--- src/rtl/oes_pkg.sv ---
// Shared definitions for the odd-even transposition sorter: mode flag values,
// stage phase encoding and a lane-offset helper for the packed vector.
package oes_pkg;

   localparam logic MODE_ASC  = 1'b0;
   localparam logic MODE_DESC = 1'b1;

   typedef enum logic {
      PHASE_EVEN = 1'b0,
      PHASE_ODD  = 1'b1
   } phase_e;

   // Bit offset of a lane inside the packed vector (lane 0 at the LSB).
   function automatic int unsigned lane_lsb(input int unsigned lane, input int unsigned width);
      return lane * width;
   endfunction

endpackage

--- src/rtl/oes_stage.sv ---
// One column of compare-exchange cells followed by the stage register.
// Even phase pairs lanes (0,1),(2,3)...; odd phase pairs (1,2),(3,4)...
module oes_stage
   import oes_pkg::*;
#(
   parameter int     N     = 8,
   parameter int     M     = 4,
   parameter phase_e PHASE = PHASE_EVEN
) (
   input  logic         clk,
   input  logic         rst,
   input  logic         en,
   input  logic         valid_d,
   input  logic         desc_d,
   input  logic [M*N-1:0] data_d,
   output logic         valid_q,
   output logic         desc_q,
   output logic [M*N-1:0] data_q
);

   localparam int unsigned FIRST = (PHASE == PHASE_EVEN) ? 0 : 1;

   logic [M*N-1:0] data_x;
   logic [N-1:0]   lo;
   logic [N-1:0]   hi;
   logic           swap;

   // Strict compare so equal lanes never swap; the mode is the one that
   // travelled with this vector, not a global setting.
   always_comb begin
      data_x = data_d;
      lo     = '0;
      hi     = '0;
      swap   = 1'b0;
      for (int unsigned a = FIRST; a + 1 < M; a += 2) begin
         lo   = data_d[lane_lsb(a, N) +: N];
         hi   = data_d[lane_lsb(a + 1, N) +: N];
         swap = (desc_d == MODE_DESC) ? (lo < hi) : (lo > hi);
         if (swap) begin
            data_x[lane_lsb(a, N) +: N]     = hi;
            data_x[lane_lsb(a + 1, N) +: N] = lo;
         end
      end
   end

   always_ff @(posedge clk) begin
      if (rst) begin
         valid_q <= 1'b0;
         desc_q  <= 1'b0;
         data_q  <= '0;
      end else if (en) begin
         valid_q <= valid_d;
         desc_q  <= desc_d;
         data_q  <= data_x;
      end
   end

endmodule

--- src/rtl/odd_even_sort_pipe.sv ---
// M-stage registered odd-even transposition sorter with valid/ready handshake
// and a per-vector ascending/descending flag. The whole pipe stalls as one.
module odd_even_sort_pipe
   import oes_pkg::*;
#(
   parameter int N = 8,
   parameter int M = 4
) (
   input  logic           clk,
   input  logic           rst,
   input  logic           in_valid,
   output logic           in_ready,
   input  logic           in_desc,
   input  logic [M*N-1:0] in_data,
   output logic           out_valid,
   input  logic           out_ready,
   output logic           out_desc,
   output logic [M*N-1:0] out_data
);

   logic           en;
   logic [M:0]     valid_s;
   logic [M:0]     desc_s;
   logic [M*N-1:0] data_s [M+1];

   // Global advance: bubbles are not squeezed out, so a stalled output
   // freezes every stage including empty ones.
   assign en       = ~rst & (~out_valid | out_ready);
   assign in_ready = en;

   assign valid_s[0] = in_valid & in_ready;
   assign desc_s[0]  = in_desc;
   assign data_s[0]  = in_data;

   for (genvar k = 0; k < M; k++) begin : g_stage
      oes_stage #(
         .N     (N),
         .M     (M),
         .PHASE ((k % 2 == 0) ? PHASE_EVEN : PHASE_ODD)
      ) u_stage (
         .clk     (clk),
         .rst     (rst),
         .en      (en),
         .valid_d (valid_s[k]),
         .desc_d  (desc_s[k]),
         .data_d  (data_s[k]),
         .valid_q (valid_s[k+1]),
         .desc_q  (desc_s[k+1]),
         .data_q  (data_s[k+1])
      );
   end

   assign out_valid = valid_s[M];
   assign out_desc  = desc_s[M];
   assign out_data  = data_s[M];

endmodule

--- config.mk ---
export PLATFORM = ihp-sg13g2
export DESIGN_NAME = odd_even_sort_pipe
export DESIGN_NICKNAME = d
export VERILOG_FILES = /design/src/rtl/oes_pkg.sv /design/src/rtl/oes_stage.sv /design/src/rtl/odd_even_sort_pipe.sv
export SDC_FILE = /design/constraint.sdc
export NUM_CORES = 1
export LEC_CHECK = 0
export ABC_AREA = 1
export BUFFER_PORTS_ARGS = -buffer_cell sg13g2_buf_2
export CAP_MARGIN = 40
export CELL_PAD_IN_SITES_DETAIL_PLACEMENT = 0
export CELL_PAD_IN_SITES_GLOBAL_PLACEMENT = 2
export CORE_MARGIN = 20
export CORE_UTILIZATION = 34
export CTS_CLUSTER_DIAMETER = 40
export DETAILED_ROUTE_END_ITERATION = 7
export GPL_TIMING_DRIVEN = 0
export PLACE_DENSITY_LB_ADDON = 0.1
export SYNTH_ARGS = -nofsm -noshare
export SYNTH_HDL_FRONTEND = slang
export SYNTH_SLANG_ARGS = --single-unit
--- constraint.sdc ---
create_clock -name clk -period 1.2 [get_ports clk]
set_input_delay 0.24 -clock clk [delete_from_list [all_inputs] [get_ports clk]]
set_output_delay 0.24 -clock clk [all_outputs]
set_load 0.01 [all_outputs]
* Word-level counts from Yosys, hierarchy flattened
Index checks and enable logic that the tools add are counted.
Cells by class: add/sub/neg operators 0, multiply operators 0, div/mod/pow operators 0, magnitude comparators 12, eq/ne operators 0, shift operators 0, multiplexer cells 12, bitwise gates (word level) 5, reduce and logical (&&, ||, !) cells 0
Operator list (number):
- $mux 16 | 6
- $gt 8x8->1 | 6
- $lt 8x8->1 | 6
- $mux 1 | 6
- $and 1x1->1 | 2
- $not 1->1 | 2
- $or 1x1->1 | 1
Word-level totals: register bits 136, bits in latches 0, bits in writable memories 0, ROM bits 0, output and inout port bits 35, memories 0

* Depth between registers and ports, before layout
Gate-level depths: netlist of the first run.
word-level depth 4, depth in mapped cells 15, depth with buffers taken out 14

* Hierarchy
A second synthesis of the first run with hierarchy kept.
Second synthesis, totals: cell total of the unflattened synthesis 1155, area total of the unflattened synthesis 15665.4 um2
Modules (own cells, without submodules):
- oes_stage (g_stage[0].u_stage ...) | times used 2, cells each 334, area each 4330.9 um2, sequential area each 1665.6 um2
- oes_stage (g_stage[1].u_stage ...) | times used 2, cells each 241, area each 3478.2 um2, sequential area each 1665.6 um2
- odd_even_sort_pipe | times used 1, cells each 5, area each 47.2 um2, sequential area each 0.0 um2

* Least setup slack after synthesis of the first run
OpenSTA, ideal clock, no wires.
path type input to register, from input in_data[30], to register g_stage[0].u_stage.data_q[29], setup time 0.125 ns, arrival time 1.131 ns, required time 1.075 ns, setup slack -0.056 ns, stages on the path 11, cell sequence inv_2 > nand2_2 > nand4_1 > nor3_2 > nand2_2 > nand3_1 > nand2_2 > buf_8 > nand2_2 > nand3_1 > a21oi_2
On the way: cells in the longest elaborated chain, start to end 3, elaborated cells between the ends (all ways) 4, classes of those cells 2 x order compare; 2 x mux
RTL lines:
- start: declaration | line odd_even_sort_pipe.sv:14 | input logic [M*N-1:0] in_data,
- $gt 8x8->1 or $lt 8x8->1 (tied branches) | line oes_stage.sv:38 | swap = (desc_d == MODE_DESC) ? (lo < hi) : (lo > hi);
- $mux 1 (*) | line oes_stage.sv:38
- $mux 16 (*) | line oes_stage.sv:39 | if (swap) begin
- end signal: assignment | line oes_stage.sv:54 | data_q <= data_x;
- end: declaration | line oes_stage.sv:18 | output logic [M*N-1:0] data_q
Every way passes the cells marked *; elsewhere a longest branch is shown, timed or not. A chain may end at the register's enable or synchronous reset.

* Worst setup path in the final report of the first run
from register g_stage[1].u_stage.data_q[8], to register g_stage[2].u_stage.data_q[11]
On the way: cells in the longest elaborated chain, start to end 3, elaborated cells between the ends (all ways) 4, classes of those cells 2 x order compare; 2 x mux
RTL lines (line):
- start: declaration | oes_stage.sv:18
- start signal: assignment | oes_stage.sv:54
- $gt 8x8->1 or $lt 8x8->1 (tied branches) | oes_stage.sv:38
- $mux 1 (*) | oes_stage.sv:38
- $mux 16 (*) | oes_stage.sv:39
- end signal: assignment | oes_stage.sv:54
- end: declaration | oes_stage.sv:18
Marks and branches as above.

==> results of run 1 <==
## Yosys cell counts, drive strengths merged
master | number | share of area [%]
a21o | 1 | 0.084
a21oi | 159 | 9.9
a22oi | 8 | 0.58
buf | 91 | 5.9
dfrbpq | 136 | 44
dlygate4sd2 | 2 | 0.19
inv | 134 | 5.4
nand2 | 371 | 19
nand2b | 2 | 0.12
nand3 | 131 | 7.9
nand4 | 3 | 0.22
nor2 | 44 | 2.3
nor2b | 2 | 0.12
nor3 | 9 | 0.69
nor4 | 3 | 0.36
o21ai | 48 | 2.9
tiehi | 1 | 0.048
xnor2 | 1 | 0.097
## metrics by stage
stage / hold slack (ns) / util, % / setup WS (ns) / cells
after detailed placement: 0.276 / 39.9 / -0.776 / 1406
after floorplan: 0.264 / - / -0.0255 / 1281
final: 0.0708 / 50.5 / -0.250 / 1596
after global placement: 0.275 / 39.0 / -0.393 / 1350
after global routing: 0.0587 / 50.5 / -0.336 / 1596
after CTS: 0.0585 / 48.2 / -0.216 / 1568
## area by class of cell
type                       instances  area, um^2
tie                              136         987
buffer                            92        1130
timing repair buffer             259        3130
fill                            2607       21200
sequential                       136        6710
inverter                         134         976
multi-input combinational        782        7120
clock buffer                      49        1500
clock inverter                     8        43.5
## logic make-up after synthesis
| family | count (synthesis) | share of synthesized area [%] |
|---|---|---|
| and+or+nand+nor | 565 | 30.6 |
| buffers and inverters | 227 | 11.5 |
| AOI/OAI and AO/OA | 216 | 13.4 |
| DFF | 136 | 44.3 |
| xor gates and xnor gates | 1 | 0.0965 |
| other | 1 | 0.0483 |
## power by group through the flow
stage / Combinational (uW) / Sequential (uW) / Clock (uW)
2_1_floorplan: 2930 / 7360 / 0
3_3_place_gp: 3960 / 7450 / 0
3_5_place_dp: 4100 / 7470 / 0
4_1_cts: 6090 / 7460 / 5750
5_1_grt: 7260 / 7530 / 5990
6_report: 6690 / 7460 / 5670
## sequential cells by signal (all words and copies together), names as in the netlist
name	flops
g_stage.u_stage.desc_q	4
g_stage.u_stage.valid_q	4
g_stage.u_stage.data_q	128
## path summary, 6_finish.rpt
kind,start,to,slack (ns),cells past startpoint
worst max-delay path,g_stage[1].u_stage.data_q[8],g_stage[2].u_stage.data_q[11],-0.25,16
worst min-delay path,rst,g_stage[0].u_stage.data_q[31],0.07,3
worst max register to register,g_stage[1].u_stage.data_q[8],g_stage[2].u_stage.data_q[11],-0.25,16
worst min register to register,g_stage[3].u_stage.data_q[3],g_stage[3].u_stage.data_q[3],0.28,2
## layout by cell type (no fill, tap or decap)
cell type and n:
nor2_1 20, nor2_2 24, a21oi_1 144, inv_8 8
a21o_1 1, dfrbpq_2 26, buf_16 37, dlygate4sd1_1 2
nand3_1 131, nor4_2 2, nor2b_1 1, a21oi_2 15
nor4_1 1, buf_8 73, xnor2_1 1, nand2b_1 2
inv_4 14, o21ai_1 48, buf_1 189, nand4_1 3
dfrbpq_1 110, nor2b_2 1, buf_2 87, a22oi_1 8
inv_1 82, inv_2 38, buf_4 12, nor3_1 2
nand2_2 138, nor3_2 7, tiehi 136, nand2_1 233
## repair_timing
action                     4_1_cts  5_1_grt
pin swaps                       88      102
setup endpoints to repair      116      122
gates resized for setup        247      135
setup buffers                  108       38
## routing by layer
layer	up-vias	global-route usage [%]	wire [um]
Metal1	4545	-	-
Metal2	3728	20.7	21200
Metal3	149	12.7	16200
Metal4	0	0.329	1220
Metal5	-	0	0
## worst min-delay path, cell delays in order
cell and delay, ns:
buf_8 0.05, buf_1 0.08, a21oi_1 0.03
==> metrics.md, run 1 <==
| Metric | Value |
|---|---|
| Status | `finished, violations left` |
| Failing checks | `max-fanout violations, negative setup slack` |
| Hold Fails Final Rpt | `0` |
| Worst stage delay on the critical path | `0.19 ns` |
| Mapped Area | `15,000 um^2` |
| Pins over their fanout limit | `1` |
| Max Fclk | `690 MHz` |
| First-pass DRT Iterations | `4` |
| DP HPWL | `29,200 um` |
| Switch Pwr | `5190 uW` |
| Setup_tns | `-10.36 ns` |
| PwrDens | `918 nW/um^2` |
| Yosys cell types | `29` |
| Unrepaired setup endpoints after global routing | `true` |
| Final max-slew violation count | `0` |
| Final Cycle Share | `121%` |
| Buffers & Inverters on Critical Path | `4` |
| Initial antenna violation count | `0` |
| Die Y-Extent | `250 um` |
| Min-delay worst type | `input port to register` |
| Placed instance area | `17,100 um^2` |
| P_leak | `1.46 uW` |
| CP Cell Sequence | `inv_2 > nor2_1 > nor2_1 > nand2_2 > nand3_1 > nand2_1 > nand2_2 > nand2_2 > nand3_1 > buf_2 > nand2_2 > buf_8 > buf_16 > nand2_2 > nand3_1 > a21oi_1` |
| CTS tree | `done` |
| Cell-internal power | `14,600 uW` |
| Sink Count | `136` |
| Crit end category | `register` |
| Tap Cells | `0` |
| Routability congestion estimate | `0.499` |
| Sequential area share after synthesis | `44.3%` |
| Final Setup Violations | `65` |
| Crit path max-delay family | `simple AND/OR/NAND/NOR gates` |
| Final Cell Area | `21,600 um^2` |
| Worst slew pin tran | `0.257 ns` |
| Max Root-Sink Buffers | `3` |
| Largest fanout on the critical path | `6` |
| Slew HR | `89.7%` |
| First-pass GRT wire length | `58,700 um` |
| Clk Latency, worst-skew pair | `0.37 ns` |
| Crit path launch type | `register` |
| Starting DRT DRC Count | `418` |
| Die X | `250 um` |
| Routed wire per std cell | `24.2 um` |
| Clk_skew | `0.0101 ns` |
| FP Rows | `54` |
| Final Critical Period | `1.45 ns` |
| Clock-pin slew on the worst setup and hold paths | `0.03 ns` |
| Core ar. | `42,800 um^2` |
| Port-buffer cells | `69` |
| Pwr Total | `19,800 uW` |
| Post-Route WL | `38,700 um` |
| Largest net degree at the start of global routing | `17` |
| TritonCTS Buffers | `49` |
| H-tree levels | `5` |
| Share of layout cells above drive strength 1 | `30.2%` |
| Area growth from synthesis to layout | `43.7%` |
| Antenna diode count | `0` |
| Initial Util | `35.1%` |
| Maxcap violations | `0` |
| Comb power frac | `33.7%` |
| Die area | `62,700 um^2` |
| Overall Global Routing Usage | `8.22%` |
| Final nets | `1,627` |
| VDD IR max | `31,700 uV` |
| Worst path most repeated cell | `nand2_2` |
| Io pins | `72` |
| Final setup margin | `-0.250 ns` |
| Vias in the first global route | `8,705` |
| Sw Ratio | `26.2%` |
| Clk root buf | `buf_8` |
| Register bit total from synthesis | `136` |
| CP required | `1.44 ns` |
| GRT overflow | `0` |
| Syn avg cell area | `13.1 um^2` |
| Post-DRT Antenna Nets | `0` |
| DRC viols | `0` |
| Clock group share of total power | `28.6%` |
| Cell count after synthesis | `1,146` |
| Routed vias/inst | `5.28` |
| Hold buffer count at CTS | `0` |
| Total vias in the final route | `8,422` |
| Synth warn | `1` |
| Crit Path Class | `register to register` |
| Slowest cell on crit path | `dfrbpq_2` |
| Critical path arrival | `1.69 ns` |
| Flop pwr share | `37.6%` |
No activity file was read; power rests on OpenSTA's default activity.
==> inputs of run 2 (changes only) <==
Settings changed: GPL_ROUTABILITY_DRIVEN set to 0, PLACE_DENSITY_LB_ADDON 0.1 to 0.25.
==> run 2 against run 1 <==
Net effect: the run still ends with max-fanout violations, negative setup slack unresolved; via count is 0.36% lower; routed wire length is 2.1% lower; count of clock-buffer cells in the layout stayed put; power is 2.2% higher.
==> metrics.md, run 2 (same netlist as run 1, synthesis figures left out) <==
| Metric | Value |
|---|---|
| Status | `finished, violations left` |
| Failing checks | `max-fanout violations, negative setup slack` |
| Seq. cell area | `6710 um^2 (about the same)` |
| Clock-pin slew on the worst setup and hold paths | `0.03 ns (about the same)` |
| Max Root-Sink Buffers | `3 (unchanged)` |
| Worst stage delay on the critical path | `0.21 ns (+0.02 ns)` |
| GRT overflow | `0 (unchanged)` |
| Max reg flops | `128 (unchanged)` |
| Critical path arrival | `1.72 ns (+0.03 ns)` |
| CP required | `1.44 ns (about the same)` |
| Buffers & Inverters on Critical Path | `3 (-1)` |
| PwrDens | `934 nW/um^2 (+1.8%)` |
| Crit path launch type | `register` |
| Hold Fails Final Rpt | `0 (unchanged)` |
| Finished Core Util | `50.6% (+0.18 points)` |
| Hold-critical path depth | `3 (unchanged)` |
| Post-DRT Antenna Nets | `0 (unchanged)` |
| Initial antenna violation count | `0 (unchanged)` |
| Io pins | `72 (unchanged)` |
| Largest fanout on the critical path | `8 (+2)` |
| P_leak | `1.47 uW (+0.31%)` |
| CP Cell Sequence | `inv_4 > a22oi_1 > nand3_1 > nor2_2 > nand2_2 > nand3_1 > nand2_2 > buf_8 > buf_16 > nand2_2 > nand3_1 > a21oi_1` |
| Final setup margin | `-0.281 ns (-0.0308 ns)` |
| Crit end category | `register` |
| FF-to-FF Start | `g_stage[1].u_stage.data_q[22]` |
| Maxcap violations | `0 (unchanged)` |
| Worst slew pin tran | `0.266 ns (+0.00828 ns)` |
| Max Fclk | `675 MHz (-2.1%)` |
| Unrepaired setup endpoints after global routing | `true` |
| Clk Latency, worst-skew pair | `0.37 ns (about the same)` |
| Top Registers | `g_stage.u_stage.data_q: 128 flops, g_stage.u_stage.desc_q: 4 flops, g_stage.u_stage.valid_q: 4 flops` |
| Clk_skew | `0.00647 ns (-0.00363 ns)` |
| Area growth from synthesis to layout | `44.2%` |
| VDD IR max | `32,300 uV (+2.0%)` |
| First-pass GRT wire length | `57,400 um (-2.3%)` |
| Fill cell count | `2,563 (-1.7%)` |
| FP Rows | `54 (unchanged)` |
| Reg with most FFs | `g_stage.u_stage.data_q` |
| Antenna diode count | `0 (unchanged)` |
| Final max-slew violation count | `0 (unchanged)` |
| Most frequent cells in the layout | `nand2_1 (229), buf_1 (156), nand2_2 (142)` |
| Routed wire per std cell | `24.1 um (-0.70%)` |
| Final nets | `1,604 (-1.4%)` |
| H-tree levels | `5 (unchanged)` |
| Routed vias/inst | `5.34 (+1.1%)` |
| CP Depth | `12 (-4)` |
| Hold buffer count at CTS | `0 (unchanged)` |
| Multi-input gate area | `7160 um^2 (+0.54%)` |
| Most common cell after layout, fill and taps aside | `nand2_1` |
| Total vias in the final route | `8,392 (-0.36%)` |
| Post-Route WL | `37,900 um (-2.1%)` |
| Largest net degree at the start of global routing | `17 (unchanged)` |
| Worst Reg-to-Reg Cells | `12 (-4)` |
| Clk root buf | `buf_8` |
| CTS tree | `done` |
| Port-buffer cells | `69 (unchanged)` |
| Pins over their fanout limit | `1 (unchanged)` |
| Tap Cells | `0 (unchanged)` |
| Slew HR | `89.4% (-0.33 points)` |
| Share of layout cells above drive strength 1 | `31.5% (+1.3 points)` |
| DP HPWL | `28,500 um (-2.5%)` |
| Overall Global Routing Usage | `8.02% (-0.20 points)` |
| TritonCTS Buffers | `49 (unchanged)` |
| Die area | `62,700 um^2 (unchanged)` |
| First-pass DRT Iterations | `4 (unchanged)` |
| Final Setup Violations | `65 (unchanged)` |
| Hold Crit Start | `in_valid` |
| Final Cycle Share | `123% (+2.6 points)` |
| DRC viols | `0 (unchanged)` |
| Final Critical Period | `1.48 ns (+0.0308 ns)` |
| Crit Path Class | `register to register` |
| Slowest cell on crit path | `dfrbpq_2` |
| Sink Count | `136 (unchanged)` |
| Critical Path Start | `g_stage[1].u_stage.data_q[22]` |
| Initial Util | `35.1% (unchanged)` |
| Core ar. | `42,800 um^2 (unchanged)` |
| Starting DRT DRC Count | `337 (-19%)` |
| Setup_tns | `-11.38 ns (-1.02 ns)` |
| Die X | `250 um (unchanged)` |
| Vias in the first global route | `8,520 (-2.1%)` |
| Die Y-Extent | `250 um (unchanged)` |
| Crit path max-delay family | `simple AND/OR/NAND/NOR gates` |
| Min-delay worst type | `input port to register` |
run 2: final cells by class:
class | count | share of cell area [%]
Clock buffer | 49 | 6.94
Tie cell | 136 | 4.55
Buffer | 91 | 5.45
Clock inverter | 8 | 0.201
Sequential cell | 136 | 30.9
Inverter | 134 | 4.49
Timing Repair Buffer | 237 | 14.4
Multi-Input combinational cell | 782 | 33.0
run 2: worst register-to-register path, delay by kind of cell, from the launching register on:
| kind | cells | stage delay [ns] |
|---|---|---|
| and+or+nand+nor | 7 | 0.72 |
| AOI/OAI and AO/OA | 2 | 0.23 |
| buffers and inverters | 3 | 0.21 |
| DFF | 1 | 0.21 |
run 2: final timing paths:
path	slack (ns)	end
setup / recovery	-0.28	g_stage[2].u_stage.data_q[27]
hold / removal	0.09	g_stage[0].u_stage.valid_q
setup reg to reg	-0.28	g_stage[2].u_stage.data_q[27]
hold reg to reg	0.28	g_stage[3].u_stage.data_q[3]
run 2: layer usage:
metal   up-vias  track usage (%)  routed length (um)
Metal1     4482                -                   -
Metal2     3737             20.3               20800
Metal3      173             12.5               15800
Metal4        0            0.126                1230
Metal5        -                0                   0
run 2: what timing repair did:
action	4_1_cts	5_1_grt
gates cloned	0	0
setup buffers	94	27
setup endpoints to repair	116	127
resized for setup	265	143
pin swaps	113	115
run 2: power by group:
part	switching (uW)	total, uW	internal (uW)
logic	3280	7150	3860
registers	305	7460	7150
clock network	1690	5650	3970
total	5270	20300	15000
run 2: through the flow:
| step | setup slack, ns | hold slack (ns) | power (uW) | area, um^2 | std cells |
|---|---|---|---|---|---|
| after floorplan | -0.0255 | 0.264 | 10300 | 16100 | 1281 |
| after global placement | -0.389 | 0.276 | 11400 | 16700 | 1350 |
| after detailed placement | -0.751 | 0.277 | 11500 | 17100 | 1406 |
| after CTS | -0.228 | 0.0721 | 19400 | 20700 | 1555 |
| after global routing | -0.376 | 0.0897 | 21200 | 21700 | 1573 |
| final | -0.281 | 0.0925 | 20300 | 21700 | 1573 |
==> inputs of run 3 (changes only) <==
==> constraint.sdc (replaced) <==
create_clock -name clk -period 1.2 [get_ports clk]
set_input_delay 0.06 -clock clk [delete_from_list [all_inputs] [get_ports clk]]
set_output_delay 0.06 -clock clk [all_outputs]
set_load 0.01 [all_outputs]
==> run 3 against run 2 <==
Net effect: via count up 1.4%; routed wire length increased by 0.47%; global-route usage about the same; sequential share of layout area about the same; register-to-register slack about the same; clock skew grew 0.0064 ns; the run still ends with max-fanout violations, negative setup slack unresolved; power about the same; core utilization grew 0.072 points; die area unchanged; sequential cell count did not move; critical path depth is 5 higher; maximum frequency hardly changed.
==> metrics.md, run 3 (same netlist as run 1, synthesis figures left out) <==
| Metric | Value |
|---|---|
| Clk Latency, worst-skew pair | `0.38 ns (about the same)` |
| FP Rows | `54 (unchanged)` |
| Pins over their fanout limit | `1 (unchanged)` |
| Slew HR | `89.3% (about the same)` |
| Antenna diode count | `0 (unchanged)` |
| H-tree levels | `5 (unchanged)` |
| DP Worst Slack | `-0.565 ns (+0.185 ns)` |
| Crit end category | `register` |
| Area growth from synthesis to layout | `44.4%` |
| Post-Route WL | `38,000 um (+0.47%)` |
| CTS tree | `done` |
| Clock-pin slew on the worst setup and hold paths | `0.03 ns (about the same)` |
| P_leak | `1.46 uW (-0.83%)` |
| Routed wire per std cell | `23.7 um (-1.7%)` |
| GRT overflow | `0 (unchanged)` |
| Overall Global Routing Usage | `8.04% (+0.023 points)` |
| Core ar. | `42,800 um^2 (unchanged)` |
| Crit Path Class | `register to register` |
| Reg with most FFs | `g_stage.u_stage.data_q` |
| Seq. cell area | `6710 um^2 (+0.11%)` |
| Largest net degree at the start of global routing | `17 (unchanged)` |
| First-pass GRT wire length | `57,600 um (+0.33%)` |
| Io pins | `72 (unchanged)` |
| Starting DRT DRC Count | `399 (+18%)` |
| DP HPWL | `28,700 um (+0.64%)` |
| Die X | `250 um (unchanged)` |
| Final Critical Period | `1.48 ns (-0.000983 ns)` |
| Vias in the first global route | `8,574 (+0.63%)` |
| Share of layout cells above drive strength 1 | `29.2% (-2.2 points)` |
| VDD IR max | `32,600 uV (+0.75%)` |
| Worst slew pin tran | `0.268 ns (+0.00199 ns)` |
| Top Registers | `g_stage.u_stage.data_q: 128 flops, g_stage.u_stage.desc_q: 4 flops, g_stage.u_stage.valid_q: 4 flops` |
| Clk_skew | `0.0128 ns (+0.00636 ns)` |
| PwrDens | `932 nW/um^2 (-0.22%)` |
| Status | `finished, violations left` |
| Critical path arrival | `1.72 ns (about the same)` |
| Unrepaired setup endpoints after global routing | `true` |
| Multi-input gate area | `7070 um^2 (-1.3%)` |
| First-pass DRT Iterations | `5 (+1)` |
| Port-buffer cells | `69 (unchanged)` |
| Largest fanout on the critical path | `4 (-4)` |
| Final Setup Violations | `64 (-1.5%)` |
| Final setup margin | `-0.280 ns (+0.000983 ns)` |
| Max Root-Sink Buffers | `3 (unchanged)` |
| Die area | `62,700 um^2 (unchanged)` |
| Min-delay worst type | `input port to register` |
| TritonCTS Buffers | `49 (unchanged)` |
| Max Fclk | `676 MHz (about the same)` |
| Failing checks | `max-fanout violations, negative setup slack` |
| Total vias in the final route | `8,512 (+1.4%)` |
| Crit path launch type | `register` |
| Worst Reg-to-Reg Cells | `17 (+5)` |
| Final max-slew violation count | `0 (unchanged)` |
| Most common cell after layout, fill and taps aside | `nand2_1` |
| DRC viols | `0 (unchanged)` |
| Final Cycle Share | `123% (about the same)` |
| Initial antenna violation count | `0 (unchanged)` |
| Die Y-Extent | `250 um (unchanged)` |
| Maxcap violations | `0 (unchanged)` |
| Routed vias/inst | `5.30 (-0.72%)` |
| Hold Fails Final Rpt | `0 (unchanged)` |
| Fill cell count | `2,622 (+2.3%)` |
| Worst hold margin | `0.0226 ns (-0.0699 ns)` |
| CP required | `1.44 ns (about the same)` |
| Initial Util | `35.1% (unchanged)` |
| Max reg flops | `128 (unchanged)` |
| Tap Cells | `0 (unchanged)` |
| Final nets | `1,638 (+2.1%)` |
| Sink Count | `136 (unchanged)` |
| Post-DRT Antenna Nets | `0 (unchanged)` |
| Clk root buf | `buf_8` |
| Most frequent cells in the layout | `nand2_1 (245), buf_1 (168), a21oi_1 (142)` |
| Hold-critical path depth | `5 (+2)` |
[run 3: final cells by class]
class	instances	share of cell area (%)
plain buffers	92	5.36
clock buffers	49	6.93
clock inverters	8	0.201
inverters	134	4.26
multi-input cells	782	32.6
flip-flops and latches	136	30.9
tie cells	136	4.55
repair buffers	270	15.2
[run 3: path summary, 6_finish.rpt]
| path | start | end | slack [ns] |
|---|---|---|---|
| worst max-delay path | g_stage[1].u_stage.data_q[9] | g_stage[2].u_stage.data_q[7] | -0.28 |
| worst min register to register | g_stage[3].u_stage.data_q[1] | g_stage[3].u_stage.data_q[1] | 0.28 |
| worst max register to register | g_stage[1].u_stage.data_q[9] | g_stage[2].u_stage.data_q[7] | -0.28 |
| worst min-delay path | in_data[17] | g_stage[0].u_stage.data_q[17] | 0.02 |
[run 3: routing by layer]
layer | track usage, % | wire (um)
Metal5 | 0 | 0
Metal4 | 0.371 | 1470
Metal3 | 12.2 | 15700
Metal2 | 20.6 | 20900
[run 3: through the flow]
| step | cell area, um^2 | TNS (ns) | util (%) | cells | total power [uW] |
|---|---|---|---|---|---|
| final | 21700 | -11.02 | 50.7 | 1607 | 20200 |
| after floorplan | 16000 | 0 | - | 1281 | 10300 |
| after detailed placement | 17000 | -40.60 | 39.8 | 1406 | 11500 |
| after global placement | 16600 | -21.41 | 38.9 | 1350 | 11400 |
| after global routing | 21700 | -16.96 | 50.7 | 1607 | 21200 |
| after CTS | 21000 | -8.74 | 49.1 | 1592 | 19500 |
[run 3: repair_timing]
action,4_1_cts,5_1_grt
setup buffers,101,26
setup endpoints to repair,116,116
hold buffers,31,0
pin swaps,100,80
gates resized for setup,250,98
endpoints found under the hold margin,29,0
[run 3: report_power, final]
group	switching, uW	internal [uW]
combinational	3240	3890
clock	1680	3970
sequential	312	7160
total	5230	15000
[run 3: critical path, cell delays in order, from the launching register on]
cell and delay, ns:
dfrbpq_2 0.19, inv_4 0.04, nor2_1 0.04, nor2_1 0.09, nand2_2 0.07, nand3_1 0.05, nand2_1 0.07, nand2_2 0.05
nand2_2 0.06, nand3_1 0.08, buf_2 0.11, nand2_2 0.07, buf_8 0.09, buf_16 0.07, buf_16 0.07, nand2_2 0.03
nand3_1 0.10, a21oi_1 0.09
